Note: the PDK is modified. The flow below ran on ASAP7 with modified .lib files, in which the cells' delays, pin capacitances and power were randomly rescaled. The results are therefore not those of the original ASAP7. The other PDK files (.lef, .gds, wire RC) are unchanged.

## src/rtl/accum_shift_pkg.sv

```systemverilog
// Shared mode encodings for the accumulate/shift register.
package accum_shift_pkg;

   typedef enum logic [1:0] {
      MODE_HOLD  = 2'b00,
      MODE_LOAD  = 2'b01,
      MODE_ACCUM = 2'b10,
      MODE_SHIFT = 2'b11
   } mode_t;

endpackage

```

## src/rtl/accum_shift_reg_op_counter.sv

```systemverilog
// Operation counter: counts executed operations and pulses count_wrap
// for one cycle after the count rolls over from all-ones to zero.
module op_counter #(
   parameter int CNT_W = 4
) (
   input  logic             clk,
   input  logic             sclr,
   input  logic             inc,
   output logic [CNT_W-1:0] op_count,
   output logic             count_wrap
);

   always_ff @(posedge clk) begin
      if (sclr) begin
         op_count   <= '0;
         count_wrap <= 1'b0;
      end else begin
         // The wrap pulse clears itself on any cycle that is not a rollover.
         count_wrap <= inc && (&op_count);
         if (inc) begin
            op_count <= op_count + CNT_W'(1);
         end
      end
   end

endmodule

```

## src/rtl/accum_shift_reg.sv

```systemverilog
// Accumulate/shift register with sticky overflow and operation counter.
// Define ACCUM_SAT_EN to saturate ACCUM results on carry instead of wrapping.
module accum_shift_reg
   import accum_shift_pkg::*;
#(
   parameter int WIDTH = 16,
   parameter int SHIFT = 4,
   parameter int CNT_W = 4
) (
   input  logic             clk,
   input  logic             sclr,
   input  logic             clk_ena,
   input  logic [1:0]       mode,
   input  logic [WIDTH-1:0] datain,
   output logic [WIDTH-1:0] reg_out,
   output logic             ovf,
   output logic [CNT_W-1:0] op_count,
   output logic             count_wrap
);

   mode_t            op_mode;
   logic [WIDTH:0]   sum;
   logic             shift_spill;
   logic [WIDTH-1:0] next_reg;
   logic             next_ovf;
   logic             op_valid;

   assign op_mode  = mode_t'(mode);
   assign op_valid = clk_ena && (op_mode != MODE_HOLD);

   // Next register value and overflow; ovf is only ever set here, cleared by LOAD.
   always_comb begin
      sum         = {1'b0, reg_out} + {1'b0, datain};
      shift_spill = |reg_out[WIDTH-1 -: SHIFT];
      next_reg    = reg_out;
      next_ovf    = ovf;
      if (clk_ena) begin
         case (op_mode)
            MODE_LOAD: begin
               next_reg = datain;
               next_ovf = 1'b0;
            end
            MODE_ACCUM: begin
`ifdef ACCUM_SAT_EN
               if (sum[WIDTH]) begin
                  next_reg = '1;
                  next_ovf = 1'b1;
               end else begin
                  next_reg = sum[WIDTH-1:0];
               end
`else
               next_reg = sum[WIDTH-1:0];
               if (sum[WIDTH]) begin
                  next_ovf = 1'b1;
               end
`endif
            end
            MODE_SHIFT: begin
               next_reg = reg_out << SHIFT;
               if (shift_spill) begin
                  next_ovf = 1'b1;
               end
            end
            default: begin
            end
         endcase
      end
   end

   always_ff @(posedge clk) begin
      if (sclr) begin
         reg_out <= '0;
         ovf     <= 1'b0;
      end else begin
         reg_out <= next_reg;
         ovf     <= next_ovf;
      end
   end

   op_counter #(
      .CNT_W(CNT_W)
   ) u_op_counter (
      .clk       (clk),
      .sclr      (sclr),
      .inc       (op_valid),
      .op_count  (op_count),
      .count_wrap(count_wrap)
   );

endmodule

```

## config.mk

```make
export PLATFORM = asap7
export DESIGN_NAME = accum_shift_reg
export DESIGN_NICKNAME = d
export VERILOG_FILES = /design/src/rtl/accum_shift_pkg.sv /design/src/rtl/accum_shift_reg_op_counter.sv /design/src/rtl/accum_shift_reg.sv
export SDC_FILE = /design/constraint.sdc
export NUM_CORES = 1
export LEC_CHECK = 0
export BC_NLDM_LIB_FILES = /design/modified/asap7sc7p5t_AO_RVT_FF_nldm_211120.lib /design/modified/asap7sc7p5t_INVBUF_RVT_FF_nldm_220122.lib /design/modified/asap7sc7p5t_OA_RVT_FF_nldm_211120.lib /design/modified/asap7sc7p5t_SIMPLE_RVT_FF_nldm_211120.lib /design/modified/asap7sc7p5t_SEQ_RVT_FF_nldm_220123.lib
export BUFFER_PORTS_ARGS = -buffer_cell BUFx2_ASAP7_75t_R
export CORE_MARGIN = 1
export CORE_UTILIZATION = 57
export CORNER = BC
export CTS_BUF_LIST = BUFx4_ASAP7_75t_R BUFx8_ASAP7_75t_R
export DETAILED_ROUTE_END_ITERATION = 8
export PLACE_DENSITY_LB_ADDON = 0.25
export RECOVER_POWER = 50
export SETUP_SLACK_MARGIN = 5.0
export SYNTH_ARGS = -nofsm -noshare
export SYNTH_HDL_FRONTEND = slang
export SYNTH_SLANG_ARGS = --single-unit
```

## constraint.sdc

```tcl
# times in ps, capacitances in fF
create_clock -name clk -period 874 [get_ports clk]
set_input_delay 218.5 -clock clk [delete_from_list [all_inputs] [get_ports clk]]
set_output_delay 218.5 -clock clk [all_outputs]
set_load 1 [all_outputs]
```

## asap7_excerpts/config.mk

```make
# Some lines of asap7/config.mk
# A value set with ?= is a default, which the design's own settings replace.
export DONT_USE_CELLS          = *x1p*_ASAP7* *xp*_ASAP7*
export DONT_USE_CELLS          += SDF* ICG*
export IO_PLACER_H             ?= M4
export IO_PLACER_V             ?= M5
export MIN_ROUTING_LAYER       ?= M2
export MIN_CLK_ROUTING_LAYER   ?= M4
export MAX_ROUTING_LAYER       ?= M7
```

## asap7_excerpts/tech.lef

```lef
# Some lines of asap7/lef/asap7_tech_1x_201209.lef
LAYER M1
  TYPE ROUTING ;
  DIRECTION VERTICAL ;
  PITCH 0.036 ;
  WIDTH 0.018 ;
END M1
LAYER M2
  TYPE ROUTING ;
  DIRECTION HORIZONTAL ;
  WIDTH 0.018 ;
  PITCH 0.045 0.036 ;
END M2
LAYER M3
  TYPE ROUTING ;
  DIRECTION VERTICAL ;
  PITCH 0.036 ;
  WIDTH 0.018 ;
END M3
LAYER M4
  TYPE ROUTING ;
  DIRECTION HORIZONTAL ;
  PITCH 0.048 ;
  WIDTH 0.024 ;
END M4
LAYER M5
  TYPE ROUTING ;
  DIRECTION VERTICAL ;
  PITCH 0.048 ;
  WIDTH 0.024 ;
END M5
LAYER M6
  TYPE ROUTING ;
  DIRECTION HORIZONTAL ;
  PITCH 0.064 ;
  WIDTH 0.032 ;
END M6
LAYER M7
  TYPE ROUTING ;
  DIRECTION VERTICAL ;
  PITCH 0.064 ;
  WIDTH 0.032 ;
  TYPE ROUTING ;
  DIRECTION VERTICAL ;
END M7
# Some lines of asap7/lef/asap7sc7p5t_28_R_1x_220121a.lef
SITE asap7sc7p5t
  CLASS CORE ;
  SIZE 0.054 BY 0.270 ;
END asap7sc7p5t
```

## asap7_excerpts/setRC.tcl

```tcl
# Some lines of asap7/setRC.tcl
# Resistance in kohm and capacitance in fF, per um of wire. Final timing uses extracted values instead.
set_layer_rc -layer M2 -resistance 4.62311E-02 -capacitance 1.84542E-01
set_layer_rc -layer M3 -resistance 3.63251E-02 -capacitance 1.53955E-01
set_layer_rc -layer M4 -resistance 2.03083E-02 -capacitance 1.89434E-01
set_layer_rc -layer M5 -resistance 1.93005E-02 -capacitance 1.71593E-01
set_layer_rc -layer M6 -resistance 1.18619E-02 -capacitance 1.76146E-01
set_layer_rc -layer M7 -resistance 1.25311E-02 -capacitance 1.47030E-01
set_wire_rc -signal -resistance 3.23151E-02 -capacitance 1.73323E-01
set_wire_rc -clock -resistance 5.13971E-02 -capacitance 1.44549E-01
```

## asap7_excerpts/modified/cells.lib

```liberty
/* Modified .lib (not the original ASAP7 values) */
/* Excerpt of the modified library that the flow read. Cells: for some kinds of gate, the type with
   the most total area after synthesis of run 1. It also covers part of the worst setup path after
   layout of run 1. Some of that path's arcs have their delay table, with only the index points near
   the path's slews and loads. Further tables are examples, with their first few index points only.
   All files have the units and conditions of the first. Everything else is left out. */
/* /design/modified/asap7sc7p5t_AO_RVT_FF_nldm_211120.lib (modified) */
library (asap7sc7p5t_AO_RVT_FF_nldm_211120) {
  delay_model : table_lookup;
  capacitive_load_unit (1,ff);
  leakage_power_unit : "1pW";
  time_unit : "1ps";
  voltage_unit : "1V";
  input_threshold_pct_fall : 50;
  input_threshold_pct_rise : 50;
  nom_voltage : 0.77;
  output_threshold_pct_fall : 50;
  output_threshold_pct_rise : 50;
  slew_lower_threshold_pct_fall : 10;
  slew_lower_threshold_pct_rise : 10;
  slew_upper_threshold_pct_fall : 90;
  slew_upper_threshold_pct_rise : 90;
  lu_table_template (delay_template_7x7_x1) {
    variable_1 : input_net_transition;
    variable_2 : total_output_net_capacitance;
  }
  power_lut_template (power_template_7x7_x1) {
    variable_1 : input_transition_time;
    variable_2 : total_output_net_capacitance;
  }
  cell (AO21x1_ASAP7_75t_R) {
    area : 0.08748;
    leakage_power () {
      value : 49.2091;
    }
    pin (Y) {
      direction : output;
      function : "(A1 * A2) + (B)";
      timing () {
        related_pin : "A2";
        timing_sense : positive_unate;
        timing_type : combinational;
        cell_fall (delay_template_7x7_x1) {
          index_1 ("80, 160, 320");
          index_2 ("1.44, 2.88, 5.76");
          values ( \
            "29.4445, 33.4869, 40.7129", \
            "37.509, 41.756, 49.0589", \
            "49.6635, 54.3495, 61.9366" \
          );
        }
      }
      internal_power () {
        related_pin : "B";
        when : "(!A1 * !A2)";
        rise_power (power_template_7x7_x1) {
          index_1 ("5, 10, 20");
          index_2 ("0.72, 1.44");
          values ( \
            "0.0884397, 0.0926003", \
            "0.0841932, 0.0876168", \
            "0.0817068, 0.0848102" \
          );
        }
      }
    }
    pin (A1) {
      direction : input;
      capacitance : 0.582808;
    }
    pin (A2) {
      direction : input;
      capacitance : 0.596123;
    }
    pin (B) {
      direction : input;
      capacitance : 0.596395;
    }
  }
}
/* /design/modified/asap7sc7p5t_INVBUF_RVT_FF_nldm_220122.lib (modified) */
library (asap7sc7p5t_INVBUF_RVT_FF_nldm_211120) {
  lu_table_template (delay_template_7x7_x1) {
    variable_1 : input_net_transition;
    variable_2 : total_output_net_capacitance;
  }
  cell (BUFx2_ASAP7_75t_R) {
    area : 0.0729;
    pin (Y) {
      direction : output;
      function : "A";
      timing () {
        related_pin : "A";
        timing_sense : positive_unate;
        timing_type : combinational;
        cell_rise (delay_template_7x7_x1) {
          index_1 ("5, 10");
          index_2 ("5.76, 11.52, 23.04, 46.08");
          values ( \
            "27.5231, 38.6199, 60.4344, 103.896", \
            "29.7233, 40.8181, 62.6266, 106.082" \
          );
        }
      }
    }
    pin (A) {
      direction : input;
      capacitance : 0.652057;
    }
  }
  cell (BUFx6f_ASAP7_75t_R) {
    area : 0.1458;
    leakage_power () {
      value : 140.902;
    }
    pin (Y) {
      direction : output;
      function : "A";
    }
    pin (A) {
      direction : input;
      capacitance : 1.50647;
    }
  }
  cell (INVx1_ASAP7_75t_R) {
    area : 0.04374;
    leakage_power () {
      value : 15.6558;
    }
    pin (Y) {
      direction : output;
      function : "!A";
      timing () {
        related_pin : "A";
        timing_sense : negative_unate;
        timing_type : combinational;
        cell_rise (delay_template_7x7_x1) {
          index_1 ("20, 40");
          index_2 ("0.72, 1.44");
          values ( \
            "9.03379, 12.0168", \
            "12.0459, 16.0016" \
          );
        }
      }
    }
    pin (A) {
      direction : input;
      capacitance : 0.813622;
    }
  }
}
/* /design/modified/asap7sc7p5t_OA_RVT_FF_nldm_211120.lib (modified) */
library (asap7sc7p5t_OA_RVT_FF_nldm_211120) {
  lu_table_template (delay_template_7x7_x1) {
    variable_1 : input_net_transition;
    variable_2 : total_output_net_capacitance;
  }
  cell (OA211x2_ASAP7_75t_R) {
    area : 0.11664;
    leakage_power () {
      value : 99.9817;
    }
    pin (Y) {
      direction : output;
      function : "(A1 * B * C) + (A2 * B * C)";
      timing () {
        related_pin : "A1";
        timing_sense : positive_unate;
        timing_type : combinational;
        cell_rise (delay_template_7x7_x1) {
          index_1 ("5, 10");
          index_2 ("1.44, 2.88");
          values ( \
            "17.6167, 20.2416", \
            "18.9086, 21.4464" \
          );
        }
      }
    }
    pin (A1) {
      direction : input;
      capacitance : 0.725162;
    }
    pin (A2) {
      direction : input;
      capacitance : 0.764361;
    }
    pin (B) {
      direction : input;
      capacitance : 0.585603;
    }
    pin (C) {
      direction : input;
      capacitance : 0.59933;
    }
  }
}
/* /design/modified/asap7sc7p5t_SIMPLE_RVT_FF_nldm_211120.lib (modified) */
library (asap7sc7p5t_SIMPLE_RVT_FF_nldm_250407) {
  lu_table_template (delay_template_7x7) {
    variable_1 : input_net_transition;
    variable_2 : total_output_net_capacitance;
  }
  power_lut_template (power_template_7x7) {
    variable_1 : input_transition_time;
    variable_2 : total_output_net_capacitance;
  }
  cell (AND3x1_ASAP7_75t_R) {
    area : 0.08748;
    cell_leakage_power : 35.4653;
    leakage_power () {
      value : 35.4653;
    }
    pin (Y) {
      direction : output;
      function : "(A * B * C)";
      timing () {
        related_pin : "C";
        timing_sense : positive_unate;
        timing_type : combinational;
        cell_rise (delay_template_7x7) {
          index_1 ("5, 10, 20");
          index_2 ("0.72, 1.44, 2.88");
          values ( \
            "21.932, 25.2664, 30.9651", \
            "22.7891, 26.1175, 31.8194", \
            "24.3233, 27.6628, 33.3801" \
          );
        }
      }
    }
    pin (A) {
      direction : input;
      capacitance : 0.881985;
    }
    pin (B) {
      direction : input;
      capacitance : 0.826803;
    }
    pin (C) {
      direction : input;
      capacitance : 0.871313;
    }
  }
  cell (MAJx2_ASAP7_75t_R) {
    area : 0.13122;
    cell_leakage_power : 92.6681;
    leakage_power () {
      value : 92.6681;
    }
    pin (Y) {
      direction : output;
      function : "(A * B) + (A * C) + (B * C)";
      timing () {
        related_pin : "A";
        timing_sense : positive_unate;
        timing_type : combinational;
        cell_rise (delay_template_7x7) {
          index_1 ("5, 10, 20");
          index_2 ("1.44, 2.88");
          values ( \
            "25.4536, 29.3916", \
            "27.6658, 31.5978", \
            "32.0419, 35.9621" \
          );
        }
      }
    }
    pin (A) {
      direction : input;
      capacitance : 0.693093;
    }
    pin (B) {
      direction : input;
      capacitance : 1.31323;
    }
    pin (C) {
      direction : input;
      capacitance : 1.13091;
    }
  }
  cell (NAND2x1_ASAP7_75t_R) {
    area : 0.08748;
    cell_leakage_power : 48.195;
    leakage_power () {
      value : 48.195;
    }
    pin (Y) {
      direction : output;
      function : "(!A) + (!B)";
      timing () {
        related_pin : "A";
        timing_sense : negative_unate;
        timing_type : combinational;
        cell_rise (delay_template_7x7) {
          index_1 ("5, 10, 20");
          index_2 ("0.72, 1.44, 2.88");
          values ( \
            "8.14269, 10.2451, 14.3318", \
            "9.86368, 11.9786, 16.0931", \
            "12.909, 15.4254, 19.7022" \
          );
        }
      }
    }
    pin (A) {
      direction : input;
      capacitance : 1.25162;
    }
    pin (B) {
      direction : input;
      capacitance : 1.25344;
    }
  }
  cell (NOR3x1_ASAP7_75t_R) {
    area : 0.16038;
    cell_leakage_power : 24.7282;
    leakage_power () {
      value : 24.7282;
    }
    pin (Y) {
      direction : output;
      function : "(!A * !B * !C)";
      timing () {
        related_pin : "A";
        timing_sense : negative_unate;
        timing_type : combinational;
        cell_rise (delay_template_7x7) {
          index_1 ("5, 10");
          index_2 ("0.72, 1.44");
          values ( \
            "5.89419, 7.70767", \
            "7.09129, 8.92907" \
          );
        }
      }
    }
    pin (A) {
      direction : input;
      capacitance : 1.52134;
    }
    pin (B) {
      direction : input;
      capacitance : 1.48028;
    }
    pin (C) {
      direction : input;
      capacitance : 1.43863;
    }
  }
  cell (OR3x1_ASAP7_75t_R) {
    area : 0.08748;
    cell_leakage_power : 47.3244;
    leakage_power () {
      value : 47.3244;
    }
    pin (Y) {
      direction : output;
      function : "(A) + (B) + (C)";
      timing () {
        related_pin : "A";
        timing_sense : positive_unate;
        timing_type : combinational;
        cell_rise (delay_template_7x7) {
          index_1 ("10, 20");
          index_2 ("0.72, 1.44, 2.88");
          values ( \
            "13.101, 15.4967, 19.99", \
            "15.3106, 17.7408, 22.2956" \
          );
        }
      }
    }
    pin (A) {
      direction : input;
      capacitance : 0.62101;
    }
    pin (B) {
      direction : input;
      capacitance : 0.582528;
    }
    pin (C) {
      direction : input;
      capacitance : 0.613955;
    }
  }
  cell (XNOR2x2_ASAP7_75t_R) {
    area : 0.16038;
    cell_leakage_power : 67.9206;
    leakage_power () {
      value : 67.9206;
    }
    pin (Y) {
      direction : output;
      function : "(A * B) + (!A * !B)";
      timing () {
        related_pin : "A";
        timing_sense : non_unate;
        timing_type : combinational;
        cell_rise (delay_template_7x7) {
          index_1 ("5, 10, 20");
          index_2 ("1.44, 2.88, 5.76");
          values ( \
            "18.2471, 20.2424, 23.8247", \
            "19.2638, 21.2639, 24.8426", \
            "21.0434, 23.0409, 26.6288" \
          );
        }
      }
      internal_power () {
        related_pin : "B";
        rise_power (power_template_7x7) {
          index_1 ("5, 10, 20");
          index_2 ("1.44, 2.88, 5.76");
          values ( \
            "0.896882, 0.911036, 0.923048", \
            "0.888314, 0.901621, 0.914368", \
            "0.88312, 0.896693, 0.909559" \
          );
        }
      }
    }
    pin (A) {
      direction : input;
      capacitance : 0.974016;
    }
    pin (B) {
      direction : input;
      capacitance : 0.912906;
    }
  }
}
/* /design/modified/asap7sc7p5t_SEQ_RVT_FF_nldm_220123.lib (modified) */
library (asap7sc7p5t_SEQ_RVT_FF_nldm_220123) {
  lu_table_template (delay_template_7x7) {
    variable_1 : input_net_transition;
    variable_2 : total_output_net_capacitance;
  }
  power_lut_template (passive_power_template_7x1) {
    variable_1 : input_transition_time;
  }
  cell (DFFHQNx1_ASAP7_75t_R) {
    area : 0.2916;
    leakage_power () {
      value : 82.8839;
    }
    pin (QN) {
      direction : output;
      function : "IQN";
      timing () {
        related_pin : "CLK";
        timing_sense : non_unate;
        timing_type : rising_edge;
        cell_rise (delay_template_7x7) {
          index_1 ("5, 10, 20");
          index_2 ("0.72, 1.44");
          values ( \
            "38.143, 41.9074", \
            "39.9204, 43.6398", \
            "42.8176, 46.5842" \
          );
        }
      }
    }
    pin (CLK) {
      direction : input;
      capacitance : 0.715154;
      internal_power () {
        when : "(!D * !QN)";
        fall_power (passive_power_template_7x1) {
          index_1 ("5, 10");
          values ( \
            "0.635046, 0.62992" \
          );
        }
      }
    }
    pin (D) {
      direction : input;
      capacitance : 0.851249;
    }
    ff (IQN,IQNN) {
      clocked_on : "CLK";
      next_state : "!D";
    }
  }
}
```

Results with the modified .lib:
# After elaboration in Yosys (flattened, before gate mapping)
# Index checks and enable logic that the tools add are counted.
# Widths: inputs -> output; s select.
word_totals:
  register_bits: 22
  input_bits: 21
  out_inout_bits: 22
  wordCells: 23
op_classes:
  add_sub_neg: 2
  eq_ne: 5
  muxes: 4
  n_reduce_logical: 8
ops:
  columns: ["operator", "count"]
  rows:
  - ["$pmux 16 s3", 1]
  - ["$add 16x16->17", 1]
  - ["$reduce_and 4->1", 2]
  - ["$add 4x1->4 const B", 1]
  - ["$eq 2x2->1 const B", 2]
  - ["$ne 2x2->1 const B", 2]
  - ["$reduce_or 4->1", 1]
  - ["$pmux 1 s3", 1]
  - ["$reduce_bool 3->1", 1]
  - ["$eq 2x1->1 const B", 1]
  - ["$logic_and 1x1->1", 2]
  - ["$mux 1", 2]
  - ["$reduce_and 2->1", 1]
  - ["$reduce_bool 2->1", 1]

# Logic depth before layout (Yosys ltp)
# Gate-level depths: netlist of run 1.
depth:
  depth_word: 3
  ltp_mapped: 10
  depth_no_buf: 10

# Modules after synthesis
# A second synthesis of run 1 with hierarchy kept.
unflattened:
  hier_cells: 278
  hier_area_um2: 33.170
modules_own_cells:
  columns: ["mod", "n_inst", "cells_each", "area_per_inst_um2", "seq_area_each_um2"]
  rows:
  - ["accum_shift_reg", 1, 253, 29.758, 4.957]
  - ["op_counter", 1, 25, 3.412, 1.458]

# Least setup slack after synthesis of run 1
# No wires, ideal clock.
synth_timing:
  path_kind: "input to register"
  startpoint: "input datain[0]"
  endpoint: "register ovf"
  setup_ps: 17.0
  arrival_ps: 418.5
  required_ps: 857.0
  path_slack_ps: 438.5
  cell_stages: 9
  path_buffers: 0
  path_cell_list: "AND2x2 > FAx1 > INVx1 > MAJx2 > AO211x2 > AND2x2 > AO21x1 > AO222x2 > OA21x2"
synth_between:
  elab_chain_len: 3
synth_rtl:
  columns: ["element", "line_no", "text"]
  rows:
  - ["from (decl)", "accum_shift_reg.sv:14", "input logic [WIDTH-1:0] datain,"]
  - ["$add 16x16->17", "accum_shift_reg.sv:33", "sum = {1'b0, reg_out} + {1'b0, datain};"]
  - ["$ne 2x2->1 (no source line)", null, null]
  - ["$reduce_and 4->1 (no source line)", null, null]
  - ["to (signal assigned)", "accum_shift_reg.sv:76", "ovf <= next_ovf;"]
  - ["to (decl)", "accum_shift_reg.sv:16", "output logic ovf,"]
# Every way passes these cells.
# A chain may end at the register's enable or synchronous reset.

# Final worst setup path of run 1
layout_timing:
  startpoint: "input mode[1]"
  endpoint: "register reg_out[14]"
layout_between:
  elab_chain_len: 3
  word_cells_on_any_way: 6
  classes_between: "3 x eq/ne; 1 x mux; 2 x reduce/logical"
layout_rtl:
  columns: ["element", "line_no", "text"]
  rows:
  - ["from (decl)", "accum_shift_reg.sv:13", "input logic [1:0] mode,"]
  - ["$eq 2x2->1 or $eq 2x1->1 (tied branches)", "accum_shift_reg.sv:38", "case (op_mode)"]
  - ["$reduce_bool 3->1 (no source line)", null, null]
  - ["$reduce_and 2->1 (no source line)", null, null]
  - ["to (signal assigned)", "accum_shift_reg.sv:75", "reg_out <= next_reg;"]
  - ["to (decl)", "accum_shift_reg.sv:15", "output logic [WIDTH-1:0] reg_out,"]
# Several ways; a longest one is shown, not always the timed one.

# Use of the excerpt's cells after synthesis of run 1
synth_cell_usage:
  columns: ["cell_type", "count", "area_um2"]
  rows:
  - ["DFFHQNx1", 22, 6.415]
  - ["XNOR2x2", 19, 3.047]
  - ["AO21x1", 23, 2.012]
  - ["AND3x1", 20, 1.750]
  - ["NAND2x1", 20, 1.750]
  - ["INVx1", 35, 1.531]
  - ["OR3x1", 17, 1.487]
  - ["MAJx2", 8, 1.050]
  - ["OA211x2", 9, 1.050]
  - ["BUFx6f", 4, 0.583]
  - ["BUFx2", 7, 0.510]
  - ["NOR3x1", 3, 0.481]
  - ["other types (33)", 114, 13.253]
  - ["total", 301, 34.919]

# Cell delays on the worst setup path of the routed design of run 1
# Extracted parasitics: loads include the wires, and delays are computed at the effective capacitance, not at the whole load.
layout_launch:
  path_kind: "input to register"
  input_arrival_ps: 218.5
layout_arcs:
  columns: ["cell_type", "arc", "edge_in_out", "wire_delay_in_ps", "input_slew_ps", "load_cap_fF", "cell_delay_ps"]
  rows:
  - ["BUFx2", "A->Y", "rise->rise", 0.0, 0.1, 20.15, 49.6]
  - ["INVx1", "A->Y", "rise->fall", 5.9, 97.9, 10.32, 54.4]
  - ["AO21x1", "A1->Y", "fall->fall", 0.6, 78.6, 22.86, 82.0]
  - ["AO21x1", "A2->Y", "fall->fall", 1.3, 125.6, 3.26, 39.0]
  - ["INVx1", "A->Y", "fall->rise", 0.2, 22.1, 0.93, 10.2]
  - ["AND4x1", "C->Y", "rise->rise", 0.1, 12.0, 1.06, 30.2]
  - ["AND3x1", "C->Y", "rise->rise", 0.1, 16.7, 0.77, 24.0]
  - ["OR3x1", "A->Y", "rise->rise", 0.1, 12.4, 0.93, 14.3]
layout_capture:
  arrival_ps: 530.7
  required_ps: 925.8
  path_slack_ps: 395.2

Results with the modified .lib:
==> impl_metrics.yaml, run 1 <==
setup_path:
  reg2regPathDepth: 10
  worst-path-max-fanout: 22
  crit_end: "reg_out[14]"
  cp_slowest_stage_delay_ps: 82
  path_buf_inv: 3
  reg2reg_slack_ps: 564
  critPathKind: "input port to flop"
  r2r-end: "ovf"
  startpoint_type: "input port"
  cp.depth: 8
  cp-end-kind: "flop"
  worstPathRequired_ps: 926
  slowest_stage: "AO21x1"
  path_cells: "BUFx2 > INVx1 > AO21x1 > AO21x1 > INVx1 > AND4x1 > AND3x1 > OR3x1"
  critPathTopFamily: "compound AO/OA/AOI/OAI gates"
  cp-startpoint: "mode[1]"
  r2r-start: "reg_out[0]"
  cp.arrival_ps: 531
floorplan:
  start_util_pct: 59.4
  fp-row-count: 28
  die_h_um: 9.83
  ios: 43
  coreArea_um2: 58.8
  die_area_um2: 96.6
  die_w_um: 9.83
drt:
  drt-vias-per-instance: 7.25
  routedLengthm2_um: 276
  wl_um: 751
  ant_nets: 0
  via_count: 2826
  m3_length_um: 379
  drcViolationCount: 0
  post_drt_wl_per_cell_um: 1.93
  drtPass1Iterations: 4
  initialDrtViolationCount: 71
  m4WireLength_um: 72
power:
  irDropWorstVdd_uv: 811
  powerDensity_mw_per_mm2: 3100
  p_leak_nw: 14.4
logic_synthesis:
  syn_area_um2: 34.9
  synthXorXnorAreaFrac_pct: 10.6
  synth_warnings: 1
  ys.flop_type: "DFFHQNx1"
  avgSynthCellArea_um2: 0.116
  synth_fa_ha_area_share_pct: 3.59
  yosysSeqAreaShare_pct: 18.4
  synth-compound-area-share_pct: 28.0
  synth_comb_area_leader: "simple AND/OR/NAND/NOR gates"
  synth_cells: 301
  synth_nets: 323
  async_flop_share_pct: 0
  ys_ff_latch: 22
  ys_types: 45
  yosys.area_share.simple_pct: 29.7
place:
  dp_hpwl_um: 589
  port_buffers: 42
  place_congestion: 0.566
  placed_area_um2: 38.3
sta:
  setup_viol: 0
  rsz0062_at_grt: "false"
  min_period_over_period_pct: 54.8
  slew_headroom_pct: 54.0
  hold_viol: 0
  max_freq_ghz: 2.09
  tightestPinTransition_ps: 147
  tns_ps: 0
  slew_viol_final: 0
  min_period_ps: 479
  finClkSkew_ps: 4.26
finish:
  nFillCells: 352
  num_antenna_cells: 0
  final_cell_mix: "BUFx2, INVx1, AO21x1"
  stdcell_area_um2: 38.6
  final_common_cell: "BUFx2"
  multiInputGateArea_um2: 25.1
  drive_above_1_share_pct: 40.4
  nets: 357
  seqCellArea_um2: 6.42
  area_delta_synth_final_pct: 10.5
clocking:
  cts_tree: "built"
  clock_latency_ps: 63
  cts_resized: 0
  cts_sinks: 22
  cts_setup_buffers: 0
  clkTransAtPathRegs_ps: 33
  postCtsHoldBufs: 0
  cts-root-buf: "BUFx4"
  clock_path_buffers: 2
  cts_buffers: 3
  h-tree-depth: 1
grt:
  grt.total_usage_pct: 9.49
  grt_pass1_wl_um: 1210
  grt_pass1_vias: 2610
  gr-total-overflow: 0
  grt_start_max_net_pins: 23
min_path:
  min_path_type: "flop to flop"
run_status:
  outcome: "completed"
flow_run:
  cap_violations: 0
==> where the power goes <==
group	leakage, nW	switching [mW]	total [mW]	internal [mW]
Combinational	12.3	0.0337	0.0563	0.0227
Clock	0.139	0.0163	0.0229	0.00660
Sequential	1.96	0.00431	0.0405	0.0362
==> Yosys cell counts (all sizes together), types with 2 or more instances <==
master / number / area [um2]
AO211: 2 / 0.467
NAND2: 20 / 1.75
AO221: 8 / 1.17
AOI22: 3 / 0.437
NOR3: 3 / 0.481
AO21: 25 / 2.22
OR4: 3 / 0.306
XOR2: 3 / 0.496
DFFHQN: 22 / 6.42
AO22: 6 / 0.787
AND3: 22 / 2.06
NAND3: 3 / 0.481
INV: 44 / 2.08
OR3: 17 / 1.49
AO222: 2 / 0.350
AOI21: 7 / 0.816
AO32: 2 / 0.233
NOR2: 4 / 0.350
AND2: 20 / 1.81
MAJ: 8 / 1.05
OA21: 10 / 1.02
AOI211: 2 / 0.350
OR2: 7 / 0.612
OA211: 9 / 1.05
AND4: 9 / 0.919
BUF: 13 / 1.30
XNOR2: 20 / 3.22
==> worst min-delay path by stage <==
stage	start	to	slack (ps)	cells past startpoint
detailed placement	u_op_counter.op_count[3]	u_op_counter.count_wrap	49	2
CTS	u_op_counter.op_count[3]	u_op_counter.count_wrap	52	2
finish	u_op_counter.op_count[3]	u_op_counter.count_wrap	52	2
floorplan	u_op_counter.op_count[3]	u_op_counter.count_wrap	48	2
global route	u_op_counter.op_count[3]	u_op_counter.count_wrap	55	2
global placement	u_op_counter.op_count[3]	u_op_counter.count_wrap	50	2
==> per-stage QoR <==
stage          instances  utilization [%]  setup WS (ps)  power, mW  hold slack [ps]
6_report             390             65.6            395      0.120             51.7
5_1_grt              390             65.6            389      0.123             55.2
4_1_cts              390             65.8            401      0.120             52.1
3_5_place_dp         386             65.2            331     0.0979             49.2
3_3_place_gp         386             65.2            339     0.0975             49.5
2_1_floorplan        301                -            438     0.0884             47.6
==> tightest hold or removal path, stage by stage (launching register included) <==
cell and delay (ps):
DFFHQNx1 47, OR3x1 15, INVx1 6
==> registers in the layout, summed over array words and instances (netlist names) <==
name                     cells
ovf                          1
u_op_counter.op_count        4
u_op_counter.count_wrap      1
reg_out                     16
==> logic make-up after synthesis <==
| family | count (synthesis) |
|---|---|
| compound gates | 81 |
| xor+xnor | 23 |
| fa+ha+maj | 9 |
| buf+inv | 57 |
| flops | 22 |
| simple gates | 109 |
==> layout make-up <==
class | count | area share (%)
clock inverters | 1 | 0.151
clock buffers | 3 | 0.793
multi-input cells | 222 | 65.1
flip-flops and latches | 22 | 16.6
inverters | 44 | 5.18
well taps | 56 | 4.23
repair buffers | 42 | 7.93
==> routing by layer <==
layer  vias to the layer above  GRT usage [%]  part of all wire, %
M5                           0           2.17                  3.1
M1                        1121              -                    -
M3                         171           19.7                   50
M2                        1503           21.3                   37
M4                          31           2.58                  9.6
M6                           0              0                    0
M7                           -              0                    0
No activity file was read; power rests on OpenSTA's default activity.
==> inputs of run 2 (changes only) <==
ABC_AREA = 1   (was not set)
CORE_UTILIZATION = 54   (was 57)
clock period = 410 ps   (was 874 ps; I/O delays follow)
Results with the modified .lib:
==> run 2 against run 1 <==
Non-clock buffer count increased by 1. Synthesized cell count increased by 15%. Critical path depth increased by 1. First-iteration DRC count decreased by 9.9%. Register-to-register slack got worse by 460 ps. Utilization decreased by 3.3 points. Setup slack got worse by 290 ps. Largest power group unchanged. Clock skew decreased by 0.25 ps. Power increased by 140%. Largest cell class unchanged. Worst hold slack got worse by 6.7 ps. Highest routed layer unchanged. Wire length increased by 12%.
==> impl_metrics.yaml, run 2 <==
run_status:
  outcome: "completed"
sta:
  tns_ps: 0
  holdWs_ps: 45.0
  rsz0062_at_grt: "false"
  min_period_ps: 305
  hold_viol: 0
  min_period_over_period_pct: 74.4
  setup_viol: 0
  slew_viol_final: 0
  tightestPinTransition_ps: 168
  finClkSkew_ps: 4.01
  max_freq_ghz: 3.28
  slew_headroom_pct: 47.5
place:
  place_congestion: 0.598
  dp_hpwl_um: 718
  port_buffers: 42
logic_synthesis:
  synth_warnings: 1
  async_flop_share_pct: 0
  yosys.area.top_type: "DFFHQNx1"
  ys.flop_type: "DFFHQNx1"
  synth_cells: 345
  ys_ff_latch: 22
  ys_types: 32
  synth_nets: 367
  synth_top_area_share_pct: 16.0
  netlist_top_cells_count: "NOR2x1, AOI21x1, INVx1, OAI21x1, NAND2x1"
  ys_top_cells_by_area: "DFFHQNx1, AOI21x1, OAI21x1"
  avgSynthCellArea_um2: 0.116
  yosysSeqAreaShare_pct: 16.0
  synth.most_common_cell: "NOR2x1"
  syn_area_um2: 40.1
setup_path:
  crit_end: "reg_out[8]"
  critPathKind: "flop to flop"
  startpoint_type: "flop"
  cp-startpoint: "reg_out[1]"
  reg2reg_slack_ps: 105
  cp.arrival_ps: 362
  worst-path-max-fanout: 6
  cp-end-kind: "flop"
  r2r-start: "reg_out[1]"
  reg2regPathDepth: 9
  worstPathRequired_ps: 467
  r2r-end: "reg_out[8]"
grt:
  grtUsagem2_pct: 22.1
  grt_start_max_net_pins: 29
  grt.total_usage_pct: 9.59
  grt_use_m4_pct: 2.32
  grt.busiest_layer: "M2"
  gr-total-overflow: 0
  m3_usage_pct: 19.6
  grt_pass1_wl_um: 1370
  grt_pass1_vias: 2952
flow_run:
  cap_violations: 0
drt:
  drtPass1Iterations: 3
  drcViolationCount: 0
  wl_um: 843
  m3_length_um: 414
  post_drt_wl_per_cell_um: 1.88
  ant_nets: 0
  m4WireLength_um: 72
  initialDrtViolationCount: 64
  drt-vias-per-instance: 6.84
  via_count: 3066
  routedLengthm2_um: 327
floorplan:
  coreArea_um2: 71.9
  die_area_um2: 113
  start_util_pct: 55.8
  fp-row-count: 31
  die_h_um: 10.6
  die_w_um: 10.6
  ios: 43
clocking:
  cts_tree: "built"
  h-tree-depth: 1
  cts_setup_buffers: 0
  cts_buffers: 3
  cts_sinks: 22
  cts-root-buf: "BUFx4"
  clock_path_buffers: 2
  postCtsHoldBufs: 0
  clkTransAtPathRegs_ps: 35
  cts_resized: 0
  clock_latency_ps: 63
min_path:
  min_path_type: "flop to flop"
power:
  irDropWorstVdd_uv: 1990
  powerDensity_mw_per_mm2: 6540
  p_leak_nw: 15.7
finish:
  area_delta_synth_final_pct: 11.7
  drive_above_1_share_pct: 32.1
  largest_registers: "reg_out (16), u_op_counter.op_count (4)"
  top_register: "reg_out"
  nFillCells: 412
  final_cell_mix: "INVx1, NOR2x1, BUFx2"
  num_antenna_cells: 0
  nets: 409
  largest_register_ffs: 16
  final_common_cell: "INVx1"
==> run 2: cell count changes in the layout (fill, tap and decap cells not counted), moves of 8 or more <==
cell and change:
AND2x2 -17, AND3x1 -17, AOI21x1 +35, OR3x1 -17, XOR2x2 +15, NOR2x1 +41, NOR2x2 +9, OAI21x1 +35
AND4x1 -8, MAJx2 -8
==> run 2: cells by family after synthesis <==
logic type	Yosys count	share of synthesized area [%]
xor gates and xnor gates	30	12.0
AOI/OAI and AO/OA	130	37.9
and+or+nand+nor	99	25.2
DFF	22	16.0
buffers and inverters	63	8.39
adders and majority gates	1	0.509
==> run 2: worst min path at each step <==
stage | start | endpoint | slack [ps] | depth (start not counted)
floorplan | ovf | ovf | 40 | 1
global placement | ovf | ovf | 44 | 1
detailed placement | ovf | ovf | 44 | 1
CTS | ovf | ovf | 46 | 1
global route | ovf | ovf | 47 | 1
finish | ovf | ovf | 45 | 1
==> run 2: final cells by class <==
type / count / area [um2] / area share, %
inverter: 57 / 2.77 / 6.18
sequential: 22 / 6.42 / 14.3
timing repair buffer: 43 / 3.13 / 7.00
clock inverter: 1 / 0.0875 / 0.195
multi-input combinational: 260 / 30.3 / 67.6
clock buffer: 3 / 0.306 / 0.683
tap: 62 / 1.81 / 4.04
==> run 2: through the flow <==
| stage | cell area [um2] | worst slack (ps) | instances | power, mW | utilization, % |
|---|---|---|---|---|---|
| after floorplan | 40.1 | 94.3 | 345 | 0.217 | - |
| after global placement | 44.6 | 59.6 | 444 | 0.243 | 62.1 |
| after detailed placement | 44.6 | 56.8 | 444 | 0.244 | 62.1 |
| after CTS | 45.0 | 107 | 448 | 0.294 | 62.6 |
| after global routing | 44.8 | 95.8 | 448 | 0.303 | 62.3 |
| final | 44.8 | 105 | 448 | 0.293 | 62.3 |
==> run 2: power breakdown <==
group	switching, mW	internal (mW)
Clock	0.0373	0.0146
Sequential	0.00885	0.0763
Combinational	0.109	0.0465
==> run 2: metal layers <==
metal  share of wire (%)  vias to the layer above
M7                     0                        -
M3                    49                      149
M4                   8.5                       33
M6                     0                        0
M2                    39                     1665
M1                     -                     1219
M5                   3.3                        0
==> run 2: worst max-delay path, cell delays in order (launching register included) <==
cell and delay, ps:
DFFHQNx1 61, INVx1 34, FAx1 85, NOR3x2 34, NOR2x2 17, NOR2x2 12, NOR2x1 16, OAI21x1 9
AOI21x1 12, OA21x2 16
==> inputs of run 3 (changes only) <==
CORE_UTILIZATION = 57   (was 54)
clock period = 310 ps   (was 410 ps; I/O delays follow)
Results with the modified .lib:
==> run 3 against run 2 <==
Clock power is 34% higher. Combinational power is 33% higher. Worst hold slack worse by 6.3 ps. Sequential power is 33% higher. Wire length is 0.47% lower. Clock-buffer cell count stayed put.
==> impl_metrics.yaml, run 3 (same netlist as run 2, synthesis figures left out) <==
place:
  place_congestion: 0.562
  dp_hpwl_um: 697
  port_buffers: 42
grt:
  grt.total_usage_pct: 9.84
  grt_start_max_net_pins: 29
  grt_pass1_vias: 3013
  gr-total-overflow: 0
  grt_pass1_wl_um: 1380
clocking:
  cts_buffers: 3
  clock_latency_ps: 63
  clkTransAtPathRegs_ps: 35
  h-tree-depth: 1
  cts-root-buf: "BUFx4"
  cts_setup_buffers: 0
  clock_path_buffers: 2
  cts_sinks: 22
  postCtsHoldBufs: 0
  cts_resized: 0
  cts_tree: "built"
setup_path:
  startpoint_type: "flop"
  worst-path-max-fanout: 5
  reg2regPathDepth: 9
  reg2reg_slack_ps: 45
  r2r-end: "reg_out[8]"
  cp-end-kind: "primary output"
  r2r-start: "reg_out[1]"
  critPathKind: "flop to primary output"
  worstPathRequired_ps: 233
  cp.arrival_ps: 211
power:
  p_leak_nw: 15.8
  p_int_mw: 0.183
  p_clk_share_pct: 17.9
  irDropWorstVdd_uv: 2500
  pwr-share-comb_pct: 53.1
  sw_frac_of_total_pct: 53.0
  seqPwrFrac_pct: 29.0
  p_switching_mw: 0.206
  powerDensity_mw_per_mm2: 8630
drt:
  drtPass1Iterations: 4
  via_count: 3085
  initialDrtViolationCount: 59
  drt-vias-per-instance: 6.84
  post_drt_wl_per_cell_um: 1.86
  wl_um: 839
  ant_nets: 0
  drcViolationCount: 0
floorplan:
  die_area_um2: 108
  die_h_um: 10.4
  coreArea_um2: 67.4
  ios: 43
  die_w_um: 10.4
  start_util_pct: 59.6
  fp-row-count: 30
finish:
  largest_registers: "reg_out (16), u_op_counter.op_count (4)"
  nets: 414
  final_common_cell: "NOR2x1"
  top_register: "reg_out"
  drive_above_1_share_pct: 33.0
  final_cell_mix: "NOR2x1, INVx1, BUFx2"
  area_delta_synth_final_pct: 12.4
  largest_register_ffs: 16
  num_antenna_cells: 0
sta:
  slew_headroom_pct: 46.1
  setup_viol: 0
  slew_viol_final: 0
  rsz0062_at_grt: "false"
  tightestPinTransition_ps: 172
  min_period_ps: 288
  tns_ps: 0
  finClkSkew_ps: 3.53
  min_period_over_period_pct: 92.9
  max_freq_ghz: 3.47
  hold_viol: 0
  holdWs_ps: 38.7
flow_run:
  cap_violations: 0
min_path:
  min_path_type: "input port to flop"
  holdPathEnd: "reg_out[15]"
  whs_path_depth: 3
  holdCritStartpoint: "datain[15]"
run_status:
  outcome: "completed"
## run 3: cell types whose count changed in the layout (fill, tap and decap cells not counted)
cell     before  now
INVx2         7    9
BUFx2        43   44
NAND2x2       6    5
NOR2x2        9    8
INVx1        46   44
NAND2x1      27   28
BUFx3         0    4
NOR2x1       45   46
## run 3: worst max-delay path by stage
stage | startpoint | end | slack [ps] | depth (start not counted)
floorplan | reg_out[1] | reg_out[8] | 18 | 9
global placement | datain[0] | reg_out[8] | 12 | 11
detailed placement | datain[0] | reg_out[8] | 8 | 11
CTS | reg_out[1] | reg_out[1] | 27 | 3
global route | reg_out[1] | reg_out[1] | 16 | 3
finish | reg_out[1] | reg_out[1] | 22 | 3
## run 3: critical path, cell delays in order (launching register included)
cell and delay (ps):
DFFHQNx1 61, INVx1 20, BUFx2 37, BUFx2 28
## run 3: power by group through the flow
stage	logic, mW	clock network, mW	registers [mW]
final	0.207	0.0695	0.113
after global routing	0.216	0.0731	0.114
after CTS	0.208	0.0707	0.113
after detailed placement	0.207	0	0.116
after global placement	0.206	0	0.116
after floorplan	0.172	0	0.115
## run 3: layer usage
metal  global-route usage [%]  up-vias  wire length [um]
M2                       21.0     1663               307
M7                          0        -                 0
M3                       21.4      168               432
M4                       2.57       25                80
M5                       2.05        0                19
M6                          0        0                 0
M1                          -     1229                 -
## run 3: metrics by stage
step / instance area (um2) / std cells / power, mW / util, % / worst slack (ps)
after floorplan: 40.1 / 345 / 0.287 / - / 18.4
after global placement: 45.0 / 447 / 0.322 / 66.8 / 11.8
after detailed placement: 45.0 / 447 / 0.323 / 66.8 / 8.39
after CTS: 45.4 / 451 / 0.391 / 67.4 / 27.0
after global routing: 45.1 / 451 / 0.402 / 66.9 / 15.8
final: 45.1 / 451 / 0.389 / 66.9 / 21.9
## run 3: area by class of cell
type                    instances  area [um2]
inverters                      57        2.80
flip-flops and latches         22        6.42
fillers                       396        22.3
repair buffers                 48        3.56
multi-input cells             260        30.2
clock inverters                 1      0.0875
clock buffers                   3       0.306
well taps                      60        1.75
